**src/rtl/epwm_edge_delay_shaper.sv**
```systemverilog
// Purpose: per-channel ePWM edge re-timing. Rising and falling edges are delayed
//          by programmable FCB_CLK counts, and pulses shorter than the delay are swallowed.
// Latency: an input edge reaches pwm_o D cycles after pwm_q takes it (D=0: on the same edge).
// Backpressure: none. Inputs are sampled every cycle, and a short pulse is absorbed and
//          reported on drop_o.
//
// Ports:
//   FCB_CLK, FCB_RST_N     clock, asynchronous active-low reset
//   en_i[NUM_CH]           per-channel enable (level)
//   pwm_i[NUM_CH]          ePWM inputs, synchronous to FCB_CLK
//   rise_dly_i/fall_dly_i  shadow delay values, channel c at [c*CNT_W +: CNT_W]
//   load_i[NUM_CH]         strobe that captures the delay values into the shadow registers
//   pwm_o                  shaped output; busy_o is high while a delay is counting
//   pend_o                 shadow loaded and not yet active; drop_o pulses for a swallowed pulse
//   drop_cnt_o             saturating per-channel drop count, 8 bits per channel
//                          (only when EPWM_SHAPER_STAT_EN is defined)
module epwm_edge_delay_shaper #(
  parameter int          NUM_CH    = 2,
  parameter int          CNT_W     = 16,
  parameter int unsigned RISE_INIT = 0,
  parameter int unsigned FALL_INIT = 0
) (
  input  logic                    FCB_CLK,
  input  logic                    FCB_RST_N,
  input  logic [NUM_CH-1:0]       en_i,
  input  logic [NUM_CH-1:0]       pwm_i,
  input  logic [NUM_CH*CNT_W-1:0] rise_dly_i,
  input  logic [NUM_CH*CNT_W-1:0] fall_dly_i,
  input  logic [NUM_CH-1:0]       load_i,
  output logic [NUM_CH-1:0]       pwm_o,
  output logic [NUM_CH-1:0]       busy_o,
  output logic [NUM_CH-1:0]       pend_o,
  output logic [NUM_CH-1:0]       drop_o
`ifdef EPWM_SHAPER_STAT_EN
  ,output logic [NUM_CH*8-1:0]    drop_cnt_o
`endif
);

  typedef enum logic [1:0] {IDLE_LO, DLY_RISE, HIGH, DLY_FALL} state_t;

  localparam logic [CNT_W-1:0] RISE_RST = CNT_W'(RISE_INIT);
  localparam logic [CNT_W-1:0] FALL_RST = CNT_W'(FALL_INIT);
  localparam logic [CNT_W-1:0] CNT_ONE  = CNT_W'(1);

  // The startup blanking chain. No edge is acted on until r_rdy[1] is set.
  logic [1:0] r_rdy;

  always_ff @(posedge FCB_CLK or negedge FCB_RST_N) begin
    if (!FCB_RST_N) r_rdy <= 2'b00;
    else            r_rdy <= {r_rdy[0], 1'b1};
  end

  for (genvar c = 0; c < NUM_CH; c++) begin : g_ch
    state_t           r_state, w_state_nxt;
    logic [CNT_W-1:0] r_cnt, w_cnt_nxt;
    logic [CNT_W-1:0] r_rise_act, r_fall_act, r_rise_shd, r_fall_shd;
    logic [CNT_W-1:0] w_rise_eff;
    logic             r_pwm_q, r_pwm_o, r_drop, r_pend;
    logic             w_rise, w_fall, w_drop, w_copy;

    assign w_rise = r_rdy[1] &  pwm_i[c] & ~r_pwm_q;
    assign w_fall = r_rdy[1] & ~pwm_i[c] &  r_pwm_q;

    always_comb begin
      w_state_nxt = r_state;
      w_cnt_nxt   = r_cnt;
      w_drop      = 1'b0;
      w_copy      = 1'b0;
      w_rise_eff  = r_rise_act;
      if (!en_i[c]) begin
        w_state_nxt = IDLE_LO;
        w_cnt_nxt   = '0;
      end else begin
        case (r_state)
          IDLE_LO: if (w_rise) begin
            // A load that coincides with this rise applies from the next period, so
            // skip the copy and leave pend set.
            if (r_pend && !load_i[c]) begin
              w_copy     = 1'b1;
              w_rise_eff = r_rise_shd;
            end
            if (w_rise_eff == '0) begin
              w_state_nxt = HIGH;
            end else begin
              w_state_nxt = DLY_RISE;
              w_cnt_nxt   = w_rise_eff - CNT_ONE;
            end
          end
          DLY_RISE: begin
            // An edge takes priority over expiry of the count.
            if (w_fall) begin
              w_state_nxt = IDLE_LO;
              w_cnt_nxt   = '0;
              w_drop      = 1'b1;
            end else if (r_cnt == '0) begin
              w_state_nxt = HIGH;
            end else begin
              w_cnt_nxt = r_cnt - CNT_ONE;
            end
          end
          HIGH: if (w_fall) begin
            if (r_fall_act == '0) begin
              w_state_nxt = IDLE_LO;
            end else begin
              w_state_nxt = DLY_FALL;
              w_cnt_nxt   = r_fall_act - CNT_ONE;
            end
          end
          DLY_FALL: begin
            if (w_rise) begin
              // The low gap is swallowed. This is not a new period, so no shadow copy.
              w_state_nxt = HIGH;
              w_cnt_nxt   = '0;
              w_drop      = 1'b1;
            end else if (r_cnt == '0) begin
              w_state_nxt = IDLE_LO;
            end else begin
              w_cnt_nxt = r_cnt - CNT_ONE;
            end
          end
          default: begin
            w_state_nxt = IDLE_LO;
            w_cnt_nxt   = '0;
          end
        endcase
      end
    end

    always_ff @(posedge FCB_CLK or negedge FCB_RST_N) begin
      if (!FCB_RST_N) begin
        r_state    <= IDLE_LO;
        r_cnt      <= '0;
        r_pwm_q    <= 1'b0;
        r_pwm_o    <= 1'b0;
        r_drop     <= 1'b0;
        r_pend     <= 1'b0;
        r_rise_act <= RISE_RST;
        r_fall_act <= FALL_RST;
        r_rise_shd <= RISE_RST;
        r_fall_shd <= FALL_RST;
      end else begin
        r_pwm_q <= pwm_i[c];
        r_state <= w_state_nxt;
        r_cnt   <= w_cnt_nxt;
        r_drop  <= w_drop;
        r_pwm_o <= (w_state_nxt == HIGH) || (w_state_nxt == DLY_FALL);
        if (w_copy) begin
          r_rise_act <= r_rise_shd;
          r_fall_act <= r_fall_shd;
        end
        if (load_i[c]) begin
          r_rise_shd <= rise_dly_i[c*CNT_W +: CNT_W];
          r_fall_shd <= fall_dly_i[c*CNT_W +: CNT_W];
          r_pend     <= 1'b1;
        end else if (w_copy) begin
          r_pend <= 1'b0;
        end
      end
    end

    assign pwm_o[c]  = r_pwm_o;
    assign busy_o[c] = (r_state == DLY_RISE) || (r_state == DLY_FALL);
    assign pend_o[c] = r_pend;
    assign drop_o[c] = r_drop;

`ifdef EPWM_SHAPER_STAT_EN
    // The count updates on the same edge that raises drop_o. It holds at 255.
    logic [7:0] r_drop_cnt;
    always_ff @(posedge FCB_CLK or negedge FCB_RST_N) begin
      if (!FCB_RST_N)                          r_drop_cnt <= 8'd0;
      else if (w_drop && r_drop_cnt != 8'hFF)  r_drop_cnt <= r_drop_cnt + 8'd1;
    end
    assign drop_cnt_o[c*8 +: 8] = r_drop_cnt;
`else
    // This build has no drop statistics.
`endif
  end

endmodule
```
**config.mk**
```make
export PLATFORM = asap7
export DESIGN_NAME = epwm_edge_delay_shaper
export DESIGN_NICKNAME = d
export VERILOG_FILES = /design/src/rtl/epwm_edge_delay_shaper.sv
export SDC_FILE = /design/constraint.sdc
export NUM_CORES = 1
export LEC_CHECK = 0
export BUFFER_PORTS_ARGS = -buffer_cell BUFx2_ASAP7_75t_R
export CORE_MARGIN = 1
export CORE_UTILIZATION = 40
export CORNER = TC
export CTS_CLUSTER_SIZE = 20
export DETAILED_ROUTE_END_ITERATION = 6
export GPL_ROUTABILITY_DRIVEN = 0
export HOLD_SLACK_MARGIN = 15.0
export PLACE_DENSITY_LB_ADDON = 0.15
export RECOVER_POWER = 25
export SETUP_SLACK_MARGIN = 40.0
export SLEW_MARGIN = 25
export SYNTH_ARGS = -nofsm -noshare
export SYNTH_HDL_FRONTEND = slang
export SYNTH_SLANG_ARGS = --single-unit
```
**constraint.sdc**
```tcl
# times in ps, capacitances in fF
create_clock -name FCB_CLK -period 380 [get_ports FCB_CLK]
set_input_delay 38 -clock FCB_CLK [delete_from_list [all_inputs] [get_ports FCB_CLK]]
set_output_delay 38 -clock FCB_CLK [all_outputs]
set_load 3 [all_outputs]
```
==> summary.txt, run 1 <==
RUN STATUS
----------------------------------------------------------------------------
Run status .................................................... finished, final reports clean

GRT
----------------------------------------------------------------------------
Global Route M4 Usage .........................................        2.10%
Wire length of the first global-routing pass ..................      5.50 mm
Tot GR Track Use ..............................................        9.32%
Global route total overflow ...................................            0
M2 GRT Util ...................................................        24.7%
Largest net degree at the start of global routing .............           64
Top Usage Layer GRT ...........................................           M2
Fraction of M3 tracks used by global routing ..................        17.2%
Vias in the first global route ................................       10,500

CLOCKING
----------------------------------------------------------------------------
Maximum level of the CTS H-tree ...............................            4
Clk Latency, worst-skew pair ..................................        87 ps
Clock Sinks ...................................................          172
Clock-pin slew on the worst setup and hold paths ..............        17 ps
CTS tree ......................................................         done
Clock Root Buffer .............................................        BUFx4
Total CTS buffers .............................................           17
CTS max path bufs .............................................            2

DRT
----------------------------------------------------------------------------
Routed length per instance ....................................      2.07 um
Post-route ant nets ...........................................            0
DR DRC count ..................................................            0
Detailed Route WL .............................................      3.50 mm
Detailed Routing Iterations Pass 1 ............................            5
Via count of the routed design ................................       12,000
Initial detailed-routing violation count ......................          323
Vias per Instance .............................................         7.09

SYNTHESIS
----------------------------------------------------------------------------
Yosys synthesis warning count .................................            1
Synthesized instance count ....................................        1,016
Sequential cell area fraction in the yosys report .............        43.7%
Library cell with the largest summed area after synthesis .....  DFFASRHQNx1
Most common cell in the netlist ...............................  DFFASRHQNx1
Top cells by area, synth ...................................... DFFASRHQNx1 (44%), AO21x1 (6.0%), AOI21x1 (5.3%)
Ys flop type ..................................................  DFFASRHQNx1
Post-synthesis sequential element count .......................          172
Post-synth top area share .....................................        43.7%
Number of library cell types mapped by synthesis ..............           40
Syn_area_per_cell .............................................   0.147 um^2
Post-synthesis cell area ......................................     149 um^2
Fraction of registers with async set or reset after synthesis .         100%
Top cell types by occurrence after synthesis .................. DFFASRHQNx1 (172), AO21x1 (102), AND2x2 (82)

POWER AND IR DROP
----------------------------------------------------------------------------
Power density of the placed cells ............................. 9010 mW/mm^2
P_leak ........................................................     0.142 uW
Max VDD drop ..................................................      3040 uV

FLOORPLAN
----------------------------------------------------------------------------
Area of the placeable core ....................................     370 um^2
Boundary Pins .................................................           80
Row count .....................................................           71
Die height ....................................................      21.3 um
X dimension of the die ........................................      21.3 um
DIE AREA ......................................................     454 um^2
Starting utilization of the core area .........................        40.4%

FINAL LAYOUT
----------------------------------------------------------------------------
Number of antenna repair diodes ...............................            0
Share of cells above drive strength 1 .........................        43.3%
Register cell area after layout ...............................    65.2 um^2
Post-route non-filler standard cell count .....................        1,692
Final layout net count ........................................        1,611
Footprint of the multi-input gates ............................    76.4 um^2
Syn-to-layout area delta ......................................        29.4%
Fillers .......................................................        1,988

CRITICAL PATH
----------------------------------------------------------------------------
Nature of the critical path startpoint ........................    flip-flop
Cell repeated most along the worst path .......................       BUFx6f
Cell Chain, Critical Path ..................................... BUFx6f -> OA211x2 -> AO33x2 -> AND5x2 -> BUFx6f -> OAI22x1 -> BUFx3 -> AND4x1 -> AO221x1
Worst Setup End Kind ..........................................    flip-flop
Worst path max stage delay ....................................        76 ps
Data arrival time of the critical path ........................       429 ps
CP Max Fanout .................................................            6
Slowest cell on crit path .....................................  DFFASRHQNx1
Type of the worst setup path .................................. flip-flop to flip-flop
Required time of the critical path ............................       445 ps

PLACEMENT
----------------------------------------------------------------------------
Number of placed instances, taps included .....................        1,402
Worst slack at placement ......................................      9.24 ps
DP HPWL .......................................................      2.44 mm
Port Buffers ..................................................           79

TIMING
----------------------------------------------------------------------------
Crit share post-route .........................................        95.7%
Number of hold violations in the final report .................            0
Summed negative setup slack over all endpoints ................         0 ps
Slew of the pin with the lowest slew margin ...................       213 ps
Peak clock frequency supported by timing ......................     2750 MHz
Setup slack of the critical path after layout .................      16.4 ps
Total setup violations reported at the end of the flow ........            0
Number of max-slew violations in the final report .............            0
Final period demand of the worst path .........................       364 ps
Unrepaired setup endpoints after global routing ...............          yes
Relative slew margins .........................................        33.5%
Clock Skew ....................................................      7.21 ps

HOLD PATH
----------------------------------------------------------------------------
Classification of the worst-slack hold path ................... input port to flip-flop

FLOW RUN
----------------------------------------------------------------------------
Max-cap violations ............................................            0

[cell usage in the layout, fill, tap and decap left out, drive strengths merged, types with 62 or more instances in the layout]
| cell | instances |
|---|---|
| AND3 | 62 |
| AOI21 | 68 |
| INV | 62 |
| DFFASRHQN | 172 |
| AO21 | 102 |
| OA21 | 66 |
| BUF | 427 |
| AND2 | 85 |
| TIEHI | 173 |
| NOR2 | 74 |
[registers in the layout, indices dropped and copies added, names as in the netlist]
| register | flops |
|---|---|
| g_ch.r_pwm_q | 2 |
| g_ch.r_rise_act | 32 |
| g_ch.r_pend | 2 |
| r_rdy | 2 |
| g_ch.r_pwm_o | 2 |
| g_ch.r_drop | 2 |
| g_ch.r_state | 2 |
| g_ch.r_cnt | 32 |
| g_ch.r_fall_shd | 32 |
| g_ch.r_rise_shd | 32 |
| g_ch.r_fall_act | 32 |
[cell type report]
| class | instances | share of cell area (%) |
|---|---|---|
| sequential | 172 | 33.8 |
| multi-input combinational | 715 | 39.6 |
| tie | 173 | 3.92 |
| inverter | 56 | 1.28 |
| tap | 142 | 2.14 |
| clock buffer | 23 | 2.20 |
| clock inverter | 7 | 0.461 |
| timing repair buffer | 404 | 16.6 |
[layer usage]
metal,vias to the layer above,share of wire [%],routed length [um]
M7,-,0,0
M6,0,0,0
M5,0,1.7,60
M4,64,9.0,314
M3,680,46,1620
M2,6714,43,1510
M1,4539,-,-
[path summary, 6_finish.rpt]
kind	startpoint	end	slack [ps]	cells past startpoint
max	g_ch[1].r_pend	g_ch[1].r_cnt[14]	16	9
min	rise_dly_i[8]	g_ch[0].r_rise_shd[8]	20	5
max reg2reg	g_ch[1].r_pend	g_ch[1].r_cnt[14]	16	9
min reg2reg	r_rdy[0]	r_rdy[1]	44	1
max in group asynchronous	FCB_RST_N	g_ch[0].r_rise_act[8]	240	7
min in group asynchronous	FCB_RST_N	g_ch[1].r_rise_shd[8]	36	5
[logic make-up (layout without fill, tap and decap cells)]
| group | count (synthesis) | after routing | share of synthesized area (%) |
|---|---|---|---|
| other | 1 | 173 | 0.0293 |
| AO/OA/AOI/OAI | 357 | 357 | 26.9 |
| flip-flops | 172 | 172 | 43.7 |
| buffers and inverters | 133 | 490 | 5.85 |
| XOR/XNOR | 35 | 35 | 3.76 |
| AND/OR/NAND/NOR | 318 | 323 | 19.8 |
[power by group]
part	leakage [uW]	internal, uW	switching (uW)
clock network	0.00702	236	203
logic	0.105	350	289
registers	0.0302	564	97.3
total	0.142	1150	589
[metrics by stage]
stage	hold WS (ps)	cell area (um^2)	power, uW	utilization, %
after floorplan	16.8	157	1130	-
after global placement	47.4	167	1240	45.2
after detailed placement	47.7	167	1240	45.2
after CTS	15.0	192	1740	51.9
after global routing	15.0	193	1800	52.2
final	19.9	193	1740	52.2
[repair_timing]
item,in CTS,in global routing
gates resized for setup,25,3
setup buffers,24,4
gates cloned,8,1
setup endpoints to repair,32,44
endpoints found under the hold margin,140,4
hold buffers,217,4
pin swaps,38,15
[worst max-delay path: cells and delay by family, from the launching register on]
kind	cells	cell delay [ps]
simple gates	2	65
buf+inv	3	80
flops	1	76
compound gates	4	118
Power figures use the tool's default switching activity.
==> inputs of run 2 (changes only) <==
Settings changed: RECOVER_POWER 25 to 100.
==> run 2 against run 1 <==
Worst setup slack got worse by 0.70 ps. Critical path depth did not move. Combinational power fell by 0.6%. Via count rose by 0.18%. Sequential share of layout area rose by 0.16 points. Routed wire length rose by 0.26%. Register-to-register slack barely moved. Die area did not move. Fmax fell by 0.19%. Clock power barely moved. First-iteration DRC count rose by 15%. Clock skew fell by 0.50 ps. Largest cell class unchanged.
==> summary.txt, run 2 (synthesis results as in run 1) <==
RUN STATUS
----------------------------------------------------------------------------------------
Run status ................................................................ finished, final reports clean

POWER AND IR DROP
----------------------------------------------------------------------------------------
Max VDD drop ..............................................................      3040 uV   -0.18%
P_leak ....................................................................     0.140 uW   -1.5%
Power density of the placed cells ......................................... 9040 mW/mm^2   +0.28%

CLOCKING
----------------------------------------------------------------------------------------
Total CTS buffers .........................................................           17   unchanged
Clock Sinks ...............................................................          172   unchanged
Clk Latency, worst-skew pair ..............................................        87 ps   about the same
CTS max path bufs .........................................................            2   unchanged
Clock Root Buffer .........................................................        BUFx4
Maximum level of the CTS H-tree ...........................................            4   unchanged
Clock-pin slew on the worst setup and hold paths ..........................        17 ps   about the same
CTS tree ..................................................................         done

GRT
----------------------------------------------------------------------------------------
Wire length of the first global-routing pass ..............................      5.50 mm   unchanged
Largest net degree at the start of global routing .........................           64   unchanged
Vias in the first global route ............................................       10,500   unchanged
Global route total overflow ...............................................            0   unchanged
Tot GR Track Use ..........................................................        9.32%   unchanged

HOLD PATH
----------------------------------------------------------------------------------------
Classification of the worst-slack hold path ............................... input port to flip-flop

PLACEMENT
----------------------------------------------------------------------------------------
Port Buffers ..............................................................           79   unchanged
Placed inst area ..........................................................     167 um^2   unchanged
DP HPWL ...................................................................      2.44 mm   unchanged

CRITICAL PATH
----------------------------------------------------------------------------------------
Worst Setup End Kind ......................................................    flip-flop
CP Max Fanout .............................................................           29   +23
Slowest cell on crit path .................................................  DFFASRHQNx1
Type of the worst setup path .............................................. flip-flop to flip-flop
Category of cells accounting for the largest share of critical-path delay . simple AND/OR/NAND/NOR gates
Number of buffers and inverters on the critical path ......................            3   unchanged
Cell Chain, Critical Path ................................................. BUFx3 -> INVx1 -> OR3x1 -> AND4x2 -> AND4x2 -> BUFx6f -> AND2x2 -> XNOR2x2 -> AO21x1
Cell repeated most along the worst path ...................................       AND4x2
Worst path max stage delay ................................................        56 ps   -20 ps
Nature of the critical path startpoint ....................................    flip-flop
Required time of the critical path ........................................       458 ps   +13 ps
Data arrival time of the critical path ....................................       442 ps   +13 ps

TIMING
----------------------------------------------------------------------------------------
Clock Skew ................................................................      6.71 ps   -0.505 ps
Crit share post-route .....................................................        95.9%   +0.18 points
Number of max-slew violations in the final report .........................            0   unchanged
Summed negative setup slack over all endpoints ............................         0 ps   unchanged
Final period demand of the worst path .....................................       364 ps   +0.703 ps
Peak clock frequency supported by timing ..................................     2750 MHz   -0.19%
Number of hold violations in the final report .............................            0   unchanged
Relative slew margins .....................................................        10.4%   -23 points
Total setup violations reported at the end of the flow ....................            0   unchanged
Unrepaired setup endpoints after global routing ...........................          yes
Slew of the pin with the lowest slew margin ...............................       287 ps   +74.2 ps

DRT
----------------------------------------------------------------------------------------
Post-route ant nets .......................................................            0   unchanged
Vias per Instance .........................................................         7.10   +0.18%
DR DRC count ..............................................................            0   unchanged
Routed length per instance ................................................      2.08 um   +0.26%
Detailed Routing Iterations Pass 1 ........................................            4   -1
Initial detailed-routing violation count ..................................          370   +15%
Detailed Route WL .........................................................      3.51 mm   +0.26%
Via count of the routed design ............................................       12,000   +0.18%

FLOORPLAN
----------------------------------------------------------------------------------------
Area of the placeable core ................................................     370 um^2   unchanged
Row count .................................................................           71   unchanged
Boundary Pins .............................................................           80   unchanged
X dimension of the die ....................................................      21.3 um   unchanged
Starting utilization of the core area .....................................        40.4%   unchanged
Die height ................................................................      21.3 um   unchanged
DIE AREA ..................................................................     454 um^2   unchanged

FINAL LAYOUT
----------------------------------------------------------------------------------------
Fillers ...................................................................        2,005   +0.86%
Most frequent cells in the layout ......................................... BUFx2 (325), TIEHIx1 (173), DFFASRHQNx1 (172)
Syn-to-layout area delta ..................................................        28.7%
Number of antenna repair diodes ...........................................            0   unchanged
Final layout net count ....................................................        1,611   unchanged
Most common library cell in the layout ignoring fill and taps .............        BUFx2
Share of cells above drive strength 1 .....................................        43.2%   -0.13 points
Final non-filler cell area ................................................     192 um^2   -0.48%

FLOW RUN
----------------------------------------------------------------------------------------
Max-cap violations ........................................................            0   unchanged

-- run 2: area by class of cell --
type,instances,area [um^2],area share [%]
tie,173,7.57,3.94
clock buffer,23,4.24,2.21
clock inverter,7,0.889,0.463
inverter,56,2.46,1.28
sequential,172,65.2,33.9
multi-input combinational,715,76.4,39.7
tap,142,4.14,2.15
timing repair buffer,404,31.3,16.3
-- run 2: through the flow --
stage	hold slack (ps)	util (%)	std cells	setup slack, ps	power [uW]
floorplan	16.8	-	1188	32.6	1130
global placement	47.4	45.2	1402	13.8	1240
detailed placement	47.7	45.2	1402	9.24	1240
CTS	15.0	51.9	1681	21.9	1740
global route	15.0	52.0	1692	5.10	1790
finish	20.4	52.0	1692	15.7	1740
-- run 2: layer usage --
layer  global-route usage, %  part of all wire [%]  routed length, um
M5                      1.89                   1.7                 59
M4                      2.10                   8.7                305
M2                      24.7                    43               1520
M3                      17.2                    46               1630
M7                         0                     0                  0
M6                         0                     0                  0
-- run 2: report_power, final --
group | switching, uW | internal (uW) | leakage, uW
clock | 203 | 236 | 0.00702
combinational | 288 | 347 | 0.103
sequential | 97.5 | 564 | 0.0302
total | 588 | 1150 | 0.140
-- run 2: path summary, 6_finish.rpt --
kind / startpoint / to / slack [ps] / cells after the start
max: g_ch[0].r_state[0] / g_ch[0].r_cnt[11] / 16 / 9
min: rise_dly_i[8] / g_ch[0].r_rise_shd[8] / 20 / 5
max reg2reg: g_ch[0].r_state[0] / g_ch[0].r_cnt[11] / 16 / 9
min reg2reg: r_rdy[0] / r_rdy[1] / 44 / 1
max in group asynchronous: FCB_RST_N / g_ch[0].r_rise_act[8] / 172 / 7
min in group asynchronous: FCB_RST_N / g_ch[1].r_rise_shd[8] / 35 / 5
-- run 2: what timing repair did --
item / CTS / global route
cloned: 8 / 1
setup endpoints to repair: 32 / 44
resized for setup: 25 / 3
hold buffers: 217 / 4
setup buffers: 24 / 4
hold endpoints to repair: 140 / 4
pin swaps: 38 / 15
-- run 2: worst min-delay path: cells and delay by family --
family                 cells  cell delay, ps
AOI/OAI and AO/OA          1              18
buffers and inverters      4              66
==> inputs of run 3 (changes only) <==
Settings changed: CORE_UTILIZATION 40 to 50.
==> run 3 against run 2 <==
Design area rose by 1.0%. Cell count rose by 0.89%. Power rose by 1.4%. Non-clock buffer count rose by 32. Count of clock-buffer cells in the layout fell by 3. Via count rose by 2.8%. Combinational power rose by 1%. Clock power rose by 4%. Largest cell class unchanged.
==> summary.txt, run 3 (synthesis results as in run 1) <==
GRT
----------------------------------------------------------------------------
Vias in the first global route ................................       11,000   +4.6%
Tot GR Track Use ..............................................        11.7%   +2.4 points
Global route total overflow ...................................            0   unchanged
Wire length of the first global-routing pass ..................      5.58 mm   +1.5%
Largest net degree at the start of global routing .............           66   +3.1%

PLACEMENT
----------------------------------------------------------------------------
DP HPWL .......................................................      2.26 mm   -7.4%
Port Buffers ..................................................           79   unchanged

FLOORPLAN
----------------------------------------------------------------------------
Die height ....................................................      19.3 um   -9.6%
Starting utilization of the core area .........................        50.9%   +11 points
Row count .....................................................           63   -11%
Boundary Pins .................................................           80   unchanged
DIE AREA ......................................................     372 um^2   -18%
X dimension of the die ........................................      19.3 um   -9.6%
Area of the placeable core ....................................     293 um^2   -21%

DRT
----------------------------------------------------------------------------
Post-route ant nets ...........................................            0   unchanged
DR DRC count ..................................................            0   unchanged
Routed length per instance ....................................      2.06 um   -0.96%
Detailed Routing Iterations Pass 1 ............................            5   +1
Via count of the routed design ................................       12,400   +2.8%
Detailed Route WL .............................................      3.51 mm   about the same
Vias per Instance .............................................         7.23   +1.9%
Initial detailed-routing violation count ......................          450   +22%

RUN STATUS
----------------------------------------------------------------------------
Run status .................................................... finished, final reports clean

FINAL LAYOUT
----------------------------------------------------------------------------
Final layout net count ........................................        1,641   +1.9%
Most common library cell in the layout ignoring fill and taps .        BUFx2
Most frequent cells in the layout ............................. BUFx2 (367), TIEHIx1 (173), DFFASRHQNx1 (172)
Fillers .......................................................        1,424   -29%
Share of cells above drive strength 1 .........................        44.4%   +1.2 points
Syn-to-layout area delta ......................................        30.1%
Number of antenna repair diodes ...............................            0   unchanged

CRITICAL PATH
----------------------------------------------------------------------------
Nature of the critical path startpoint ........................    flip-flop
CP Max Fanout .................................................           26   -10%
Type of the worst setup path .................................. flip-flop to flip-flop
Worst Setup End Kind ..........................................    flip-flop
Required time of the critical path ............................       457 ps   about the same
Data arrival time of the critical path ........................       455 ps   +13 ps
Register-to-Register Setup Slack ..............................         2 ps   -14 ps

TIMING
----------------------------------------------------------------------------
Peak clock frequency supported by timing ......................     2640 MHz   -3.7%
Crit share post-route .........................................        99.5%   +3.7 points
Final period demand of the worst path .........................       378 ps   +14.0 ps
Min Hold Slack ................................................      20.4 ps   -0.0229 ps
Relative slew margins .........................................        5.95%   -4.4 points
Summed negative setup slack over all endpoints ................         0 ps   unchanged
Clock Skew ....................................................      12.4 ps   +5.73 ps
Unrepaired setup endpoints after global routing ...............          yes
Slew of the pin with the lowest slew margin ...................       301 ps   +14.1 ps
Number of max-slew violations in the final report .............            0   unchanged
Total setup violations reported at the end of the flow ........            0   unchanged
Number of hold violations in the final report .................            0   unchanged

CLOCKING
----------------------------------------------------------------------------
Clock Root Buffer .............................................        BUFx4
Total CTS buffers .............................................           17   unchanged
Clk Latency, worst-skew pair ..................................        93 ps   +6 ps
Clock Sinks ...................................................          172   unchanged
CTS tree ......................................................         done
Clock-pin slew on the worst setup and hold paths ..............        19 ps   +2 ps
CTS max path bufs .............................................            2   unchanged
Maximum level of the CTS H-tree ...............................            4   unchanged

FLOW RUN
----------------------------------------------------------------------------
Max-cap violations ............................................            0   unchanged

POWER AND IR DROP
----------------------------------------------------------------------------
Max VDD drop ..................................................      4480 uV   +47%
Power density of the placed cells ............................. 9070 mW/mm^2   +0.38%
P_leak ........................................................     0.141 uW   +0.86%

HOLD PATH
----------------------------------------------------------------------------
Classification of the worst-slack hold path ................... input port to flip-flop

==> run 3: changes by cell type in the layout (fill, tap and decap cells not counted), sizes merged <==
cell | before | now
INV | 62 | 64
CKINVDC | 1 | 3
BUF | 427 | 456
NOR2 | 74 | 73
AND2 | 85 | 84
==> run 3: final timing paths <==
path,from,endpoint,cells past startpoint
max,g_ch[0].r_pend,g_ch[0].r_cnt[14],8
min,fall_dly_i[6],g_ch[0].r_fall_shd[6],5
max reg2reg,g_ch[0].r_pend,g_ch[0].r_cnt[14],8
min reg2reg,r_rdy[0],r_rdy[1],1
max in group asynchronous,FCB_RST_N,g_ch[1].r_cnt[12],6
min in group asynchronous,FCB_RST_N,g_ch[0].r_rise_shd[0],5
==> run 3: metrics by stage <==
stage	utilization [%]	power [uW]	setup WS, ps	std cells	cell area (um^2)
finish	66.3	1760	1.74	1707	194
global route	66.3	1810	-4.19	1707	194
CTS	66.2	1750	7.13	1696	194
detailed placement	56.7	1240	1.04	1380	166
global placement	56.7	1230	3.80	1380	166
floorplan	-	1130	32.6	1188	157
==> run 3: layout make-up <==
type                       count  area [um^2]  share of cell area [%]
multi-input combinational    713         76.1                    39.2
tie                          173         7.57                    3.90
clock inverter                11         1.85                   0.954
inverter                      56         2.46                    1.27
sequential                   172         65.2                    33.6
clock buffer                  20         3.85                    1.98
tap                          126         3.67                    1.89
timing repair buffer         436         33.4                    17.2
==> run 3: worst max-delay path, cell delays in order, from the launching register on <==
cell and delay, ps:
DFFASRHQNx1 65, BUFx6f 31, OA211x2 33, AO33x2 32, AND5x2 46, AOI221x1 38, AND2x4 39, OA211x2 38
AO221x1 32
==> run 3: where the power goes <==
group          internal (uW)  switching, uW
registers                563           98.4
clock network            228            229
logic                    353            289
total                   1140            616
==> run 3: layer usage <==
layer	GRT usage [%]	up-vias	routed length, um
M4	2.58	69	365
M3	22.3	809	1680
M1	-	4598	-
M2	30.5	6874	1400
M7	0	-	0
M6	0	0	0
M5	2.19	0	60
==> run 3: timing repair <==
item / 4_1_cts / 5_1_grt
endpoints found under the setup margin: 32 / 32
hold buffers: 265 / 6
cloned: 5 / 1
endpoints found under the hold margin: 133 / 6
gates resized for setup: 24 / 5
setup buffers: 15 / 4
pin swaps: 18 / 17
